### src/rtl/brv32p_uart_rx.sv
// UART receiver (8 data bits, 1 stop, optional even parity) with a small receive FIFO.
// Latency: a byte is visible on rd_valid/rd_data one clk after its stop bit is sampled.
// Backpressure: rd_valid/rd_ready handshake; a byte arriving at a full FIFO with no same-cycle pop is dropped and sets overrun.
//
// Optional feature: define BRV32P_UART_RX_PARITY_EN to add an even-parity bit between
// the data bits and the stop bit. Without it, parity_err is tied to 0.
//
// Ports:
//   clk, rst_n      single rising-edge clock, asynchronous active-low reset
//   uart_rx         asynchronous serial input, idles high
//   rd_valid        FIFO holds at least one byte
//   rd_ready        consumer accepts the head byte this cycle
//   rd_data         FIFO head byte (0 while the FIFO is empty)
//   fifo_count      current FIFO occupancy, 0..FIFO_DEPTH
//   frame_err       sticky: a stop bit was sampled low
//   overrun         sticky: a byte was dropped because the FIFO was full
//   parity_err      sticky: a parity bit mismatched (parity build only)
//   err_clr         single-cycle pulse clearing all sticky flags; a same-cycle set wins

module brv32p_uart_rx #(
    parameter int CLKS_PER_BIT = 868,
    parameter int FIFO_DEPTH   = 8
) (
    input  logic                          clk,
    input  logic                          rst_n,
    input  logic                          uart_rx,
    output logic                          rd_valid,
    input  logic                          rd_ready,
    output logic [7:0]                    rd_data,
    output logic [$clog2(FIFO_DEPTH):0]   fifo_count,
    output logic                          frame_err,
    output logic                          overrun,
    output logic                          parity_err,
    input  logic                          err_clr
);

    localparam int CW = $clog2(CLKS_PER_BIT);
    localparam int PW = $clog2(FIFO_DEPTH);

    localparam logic [CW-1:0] HALF_M1 = CW'(CLKS_PER_BIT / 2 - 1);
    localparam logic [CW-1:0] FULL_M1 = CW'(CLKS_PER_BIT - 1);
    localparam logic [PW:0]   DEPTH   = (PW + 1)'(FIFO_DEPTH);

    typedef enum logic [2:0] {
        S_IDLE   = 3'd0,
        S_START  = 3'd1,
        S_DATA   = 3'd2,
`ifdef BRV32P_UART_RX_PARITY_EN
        S_PARITY = 3'd3,
`endif
        S_STOP   = 3'd4,
        S_BREAK  = 3'd5
    } state_t;

    // ------------------------------------------------------------------
    // Input synchronizer. Both flops reset high so that a reset never
    // looks like a falling edge on the line.
    // ------------------------------------------------------------------
    logic rx_meta;
    logic rxs;

    always_ff @(posedge clk or negedge rst_n) begin
        if (!rst_n) begin
            rx_meta <= 1'b1;
            rxs     <= 1'b1;
        end else begin
            rx_meta <= uart_rx;
            rxs     <= rx_meta;
        end
    end

    // ------------------------------------------------------------------
    // Receive FSM
    // ------------------------------------------------------------------
    state_t        state;
    logic [CW-1:0] cnt;
    logic [2:0]    bit_idx;
    logic [7:0]    shreg;
    logic          par_bad;   // parity of the frame in flight mismatched

    logic          cnt_zero;
    logic          stop_smp;
    logic          push;
    logic          frame_set;
    logic          par_set;

    assign cnt_zero  = (cnt == '0);
    assign stop_smp  = (state == S_STOP) && cnt_zero;
    // The byte is written into the FIFO on the stop-sample edge itself, so
    // rd_valid rises on the following cycle.
    assign push      = stop_smp && rxs && !par_bad;
    assign frame_set = stop_smp && !rxs;

`ifdef BRV32P_UART_RX_PARITY_EN
    // Even parity: the parity bit must equal the XOR of the data bits.
    assign par_set = (state == S_PARITY) && cnt_zero && (rxs != (^shreg));
`else
    assign par_set = 1'b0;
    assign par_bad = 1'b0;
`endif

    always_ff @(posedge clk or negedge rst_n) begin
        if (!rst_n) begin
            state   <= S_IDLE;
            cnt     <= '0;
            bit_idx <= '0;
            shreg   <= '0;
`ifdef BRV32P_UART_RX_PARITY_EN
            par_bad <= 1'b0;
`endif
        end else begin
            case (state)
                S_IDLE: begin
                    if (!rxs) begin
                        // Half a bit time puts the following samples at mid-bit.
                        state   <= S_START;
                        cnt     <= HALF_M1;
`ifdef BRV32P_UART_RX_PARITY_EN
                        par_bad <= 1'b0;
`endif
                    end
                end

                S_START: begin
                    if (!cnt_zero) begin
                        cnt <= cnt - 1'b1;
                    end else if (rxs) begin
                        // Line went back high before mid start bit: glitch.
                        state <= S_IDLE;
                    end else begin
                        state   <= S_DATA;
                        cnt     <= FULL_M1;
                        bit_idx <= '0;
                    end
                end

                S_DATA: begin
                    if (!cnt_zero) begin
                        cnt <= cnt - 1'b1;
                    end else begin
                        // LSB arrives first, so shift in from the top.
                        shreg   <= {rxs, shreg[7:1]};
                        cnt     <= FULL_M1;
                        bit_idx <= bit_idx + 1'b1;
                        if (bit_idx == 3'd7) begin
`ifdef BRV32P_UART_RX_PARITY_EN
                            state <= S_PARITY;
`else
                            state <= S_STOP;
`endif
                        end
                    end
                end

`ifdef BRV32P_UART_RX_PARITY_EN
                S_PARITY: begin
                    if (!cnt_zero) begin
                        cnt <= cnt - 1'b1;
                    end else begin
                        // A bad byte is still framed by its stop bit, then dropped.
                        par_bad <= (rxs != (^shreg));
                        cnt     <= FULL_M1;
                        state   <= S_STOP;
                    end
                end
`endif

                S_STOP: begin
                    if (!cnt_zero) begin
                        cnt <= cnt - 1'b1;
                    end else if (rxs) begin
                        state <= S_IDLE;
                    end else begin
                        state <= S_BREAK;
                    end
                end

                S_BREAK: begin
                    // Line held low past the stop bit: wait for it to return
                    // high so the low level is not taken as a new start bit.
                    if (rxs) begin
                        state <= S_IDLE;
                    end
                end

                default: begin
                    state <= S_IDLE;
                end
            endcase
        end
    end

    // ------------------------------------------------------------------
    // Receive FIFO
    // ------------------------------------------------------------------
    logic [7:0]    mem [FIFO_DEPTH];
    logic [PW-1:0] wr_ptr;
    logic [PW-1:0] rd_ptr;
    logic [PW:0]   count;
    logic          full;
    logic          pop;
    logic          wr_en;

    assign full  = (count == DEPTH);
    assign pop   = rd_valid && rd_ready;
    // When full, a same-cycle pop frees the head slot, which is exactly the
    // slot wr_ptr points at, so the incoming byte can take it.
    assign wr_en = push && (!full || pop);

    always_ff @(posedge clk) begin
        if (wr_en) begin
            mem[wr_ptr] <= shreg;
        end
    end

    always_ff @(posedge clk or negedge rst_n) begin
        if (!rst_n) begin
            wr_ptr <= '0;
            rd_ptr <= '0;
            count  <= '0;
        end else begin
            if (wr_en) begin
                wr_ptr <= wr_ptr + 1'b1;
            end
            if (pop) begin
                rd_ptr <= rd_ptr + 1'b1;
            end
            case ({wr_en, pop})
                2'b10:   count <= count + 1'b1;
                2'b01:   count <= count - 1'b1;
                default: count <= count;
            endcase
        end
    end

    assign rd_valid   = (count != '0);
    assign fifo_count = count;
    assign rd_data    = rd_valid ? mem[rd_ptr] : 8'h00;

    // ------------------------------------------------------------------
    // Sticky error flags: a set in the same cycle as err_clr wins.
    // ------------------------------------------------------------------
    always_ff @(posedge clk or negedge rst_n) begin
        if (!rst_n) begin
            frame_err <= 1'b0;
            overrun   <= 1'b0;
        end else begin
            if (frame_set) begin
                frame_err <= 1'b1;
            end else if (err_clr) begin
                frame_err <= 1'b0;
            end

            if (push && full && !pop) begin
                overrun <= 1'b1;
            end else if (err_clr) begin
                overrun <= 1'b0;
            end
        end
    end

`ifdef BRV32P_UART_RX_PARITY_EN
    always_ff @(posedge clk or negedge rst_n) begin
        if (!rst_n) begin
            parity_err <= 1'b0;
        end else if (par_set) begin
            parity_err <= 1'b1;
        end else if (err_clr) begin
            parity_err <= 1'b0;
        end
    end
`else
    assign parity_err = 1'b0;
`endif

endmodule

### config.mk
export PLATFORM = asap7
export DESIGN_NAME = brv32p_uart_rx
export DESIGN_NICKNAME = d
export VERILOG_FILES = /design/src/rtl/brv32p_uart_rx.sv
export SDC_FILE = /design/constraint.sdc
export NUM_CORES = 1
export LEC_CHECK = 0
export ABC_AREA = 1
export BUFFER_PORTS_ARGS = -buffer_cell BUFx4_ASAP7_75t_R
export CAP_MARGIN = 20
export CORE_MARGIN = 1
export CORE_UTILIZATION = 57
export CORNER = BC
export CTS_BUF_LIST = BUFx4_ASAP7_75t_R
export CTS_CLUSTER_DIAMETER = 15
export CTS_CLUSTER_SIZE = 30
export DETAILED_ROUTE_END_ITERATION = 10
export PLACE_DENSITY = 0.87
export RECOVER_POWER = 50
export SKIP_CTS_REPAIR_TIMING = 1
export SKIP_LAST_GASP = 1
export SLEW_MARGIN = 20
export SYNTH_ARGS = -nofsm -noshare
export SYNTH_HDL_FRONTEND = slang
export SYNTH_SLANG_ARGS = --single-unit
### constraint.sdc
# times in ps, capacitances in fF
create_clock -name clk -period 260 [get_ports clk]
set_clock_uncertainty 15 [all_clocks]
set_input_delay 26 -clock clk [delete_from_list [all_inputs] [get_ports clk]]
set_output_delay 26 -clock clk [all_outputs]
set_load 2 [all_outputs]
==> flow_summary.ini <==
[die]
pin_count = 21
initial_utilization_pct = 57.9
row_count = 42
die_area_sq_um = 182
fp.coreArea_sq_um = 130
chipWidth_microns = 13.5
die_y_microns = 13.5

[synthesis]
async_reset_ff_share_pct = 37.3
ys_warn_count = 1
synth_cell_types = 36
synth_seq_cells = 102
syn-instance-count = 546
netlist_area_sq_um = 75.2
syn_area_per_cell_sq_um = 0.138
synth_seq_area_share_pct = 44.0
synth_ff_type = DFFHQNx1

[status]
status = complete, but fails checks
violations = negative setup slack

[timing]
worst_pin_slew_ps = 139
fin_setup_tns_ps = -84.1
hold_viol = 0
slew_headroom_pct = 56.5
period_minus_slack_ps = 269
setup_viol = 26
setup_slack_ps = -8.62
rsz0062_at_grt = yes
slew_violations = 0
period_share_pct = 103
fmax_mhz = 3720

[finish]
drive_above_1_share_pct = 23.1
post-route-util_pct = 65.3
final_nets = 632
antenna_cells = 0
syn2layout_area_growth_pct = 12.8

[global_route]
grt_pass1_vias = 4564
grt_pass1_wl_microns = 2160
grt.total_usage_pct = 9.25
grt_max_degree = 39
globalRouteOverflowTotal = 0

[clock_tree]
cts-root-buf = BUFx4
clk_latency_ps = 52
cts_buffers = 9
htreeDepth = 3
cts_tree = done
clk_path_buf_depth = 2
clkSlewWorstSetupHoldPaths_ps = 23
cts_sinks = 102

[placed_design]
gp_congestion = 0.570
post-dp-hpwl_microns = 983
io_buffers = 19

[routing]
vias_per_cell = 7.18
routedLengthm2_microns = 490
drt_iter0_drc = 128
antenna_left = 0
dr.pass1.iters = 5
totalWireLength_microns = 1390
m3_wirelength_microns = 716
wl_per_cell_microns = 1.94
wl_m4_microns = 159
via_count = 5132
drc = 0

[setup_path]
cp-end-kind = primary output
arrival_ps = 228
cp_max_fo = 11
crit_type = flop to primary output
worst_ep_required_time_ps = 219
cp-start-kind = flop

[worst_hold_path]
hp-class = input pin to flop

[pwr]
power_density_mw_per_mm2 = 18500
p_leak_nw = 50.9
peakVddDrop_mv = 6.78

[job]
cap_violations = 0
==> cell families (layout without fill, tap and decap cells) <==
kind of cell               count (synthesis)  after routing  share of synthesized area [%]
AOI/OAI and AO/OA                        231            231                           32.5
xor gates and xnor gates                  11             11                           2.35
adders and majority gates                  1              1                          0.271
buffers and inverters                     93            139                           6.92
DFF                                      102            102                           44.0
other                                      2             39                          0.116
and+or+nand+nor                          106            108                           13.9
==> cells in the mapped netlist (all sizes together) (2+ instances only) <==
| master | n | area, sq um |
|---|---|---|
| XNOR2 | 2 | 0.321 |
| AOI22 | 3 | 0.437 |
| DFFASRHQN | 38 | 14.4 |
| OAI21 | 76 | 8.86 |
| XOR2 | 9 | 1.44 |
| AOI221 | 8 | 1.63 |
| AO221 | 3 | 0.437 |
| NAND3 | 2 | 0.452 |
| OA211 | 8 | 0.933 |
| AO21 | 105 | 9.19 |
| NOR2 | 30 | 2.80 |
| OR4 | 2 | 0.204 |
| BUF | 33 | 2.57 |
| NAND2 | 47 | 4.40 |
| AO32 | 2 | 0.233 |
| AND3 | 11 | 0.962 |
| INV | 60 | 2.64 |
| AOI21 | 3 | 0.350 |
| DFFHQN | 64 | 18.7 |
| NOR3 | 3 | 0.612 |
| AND2 | 8 | 0.700 |
| OA21 | 22 | 2.25 |
==> metrics by stage <==
step                worst slack [ps]  std cells  hold WS (ps)  area, sq um  power [mW]
floorplan                       6.81        583         -14.8         76.8        1.07
global route                   -13.6        715          1.52         84.8        1.60
global placement                1.52        679          16.5         81.1        1.24
finish                         -8.62        715          3.07         84.8        1.57
detailed placement             -2.97        679          17.2         81.1        1.24
CTS                            -16.8        695         -39.8         82.8        1.54
==> layout make-up <==
cell class	count	area (sq um)
inverters	60	2.71
tie cells	39	1.71
clock buffers	9	0.919
multi-input cells	351	37.1
repair buffers	62	5.99
repair inverters	1	0.0583
fillers	618	45.0
well taps	84	2.45
clock inverters	7	0.816
flip-flops and latches	102	33.1
==> per-layer routing <==
| layer | vias to the layer above | share of wire (%) | global-route usage, % |
|---|---|---|---|
| M1 | 1958 | - | - |
| M2 | 2812 | 35 | 20.9 |
| M3 | 333 | 52 | 19.3 |
| M4 | 29 | 11 | 2.98 |
| M5 | 0 | 1.6 | 1.99 |
| M6 | 0 | 0 | 0 |
| M7 | - | 0 | 0 |
==> where the power goes <==
| group | switching (mW) | internal, mW | leakage (nW) |
|---|---|---|---|
| clock network | 0.216 | 0.101 | 1.14 |
| registers | 0.0193 | 0.552 | 12.6 |
| logic | 0.324 | 0.355 | 37.1 |
==> worst max-delay path: stages, from the launching register on <==
cell and delay (ps):
DFFASRHQNx1 56, BUFx6f 22, AO21x1 16, AO21x1 17
OA211x2 28, AOI221x1 12, BUFx4 22
==> flip-flops by register name (all words and copies together), names as in the netlist <==
register / cells
mem: 64
cnt: 10
shreg: 8
fifo_count: 4
bit_idx: 3
rd_ptr: 3
state: 3
wr_ptr: 3
frame_err: 1
overrun: 1
rx_meta: 1
rxs: 1
==> worst paths after layout <==
path,startpoint,end,slack (ps),cells past startpoint
hold / removal,err_clr,overrun,3,5
setup reg to reg,cnt[1],mem[2][6],-4,8
min in group asynchronous,rst_n,cnt[4],4,3
hold reg to reg,rx_meta,rxs,17,1
setup / recovery,rd_ptr[0],rd_data[6],-9,6
max in group asynchronous,rst_n,rx_meta,170,3
==> placed cells by master, fill, tap and decap left out, types with 2 or more instances in the layout <==
cell / count
AO221x1: 3
XNOR2x2: 2
BUFx6f: 7
AO21x1: 105
AND2x2: 8
DFFASRHQNx1: 38
DFFHQNx1: 64
AND3x1: 11
OR4x1: 2
INVx1: 54
AO32x1: 2
BUFx3: 22
AOI22x1: 3
OA211x2: 8
OAI21x1: 76
AOI221x1: 8
NOR3x1: 2
NAND2x2: 7
NAND2x1: 40
NOR2x2: 2
BUFx2: 12
AOI21x1: 3
OA21x2: 22
BUFx4: 28
XOR2x2: 9
BUFx4f: 2
NOR2x1: 30
INVx2: 11
TIEHIx1: 38
(Power assumes the default switching activity.)
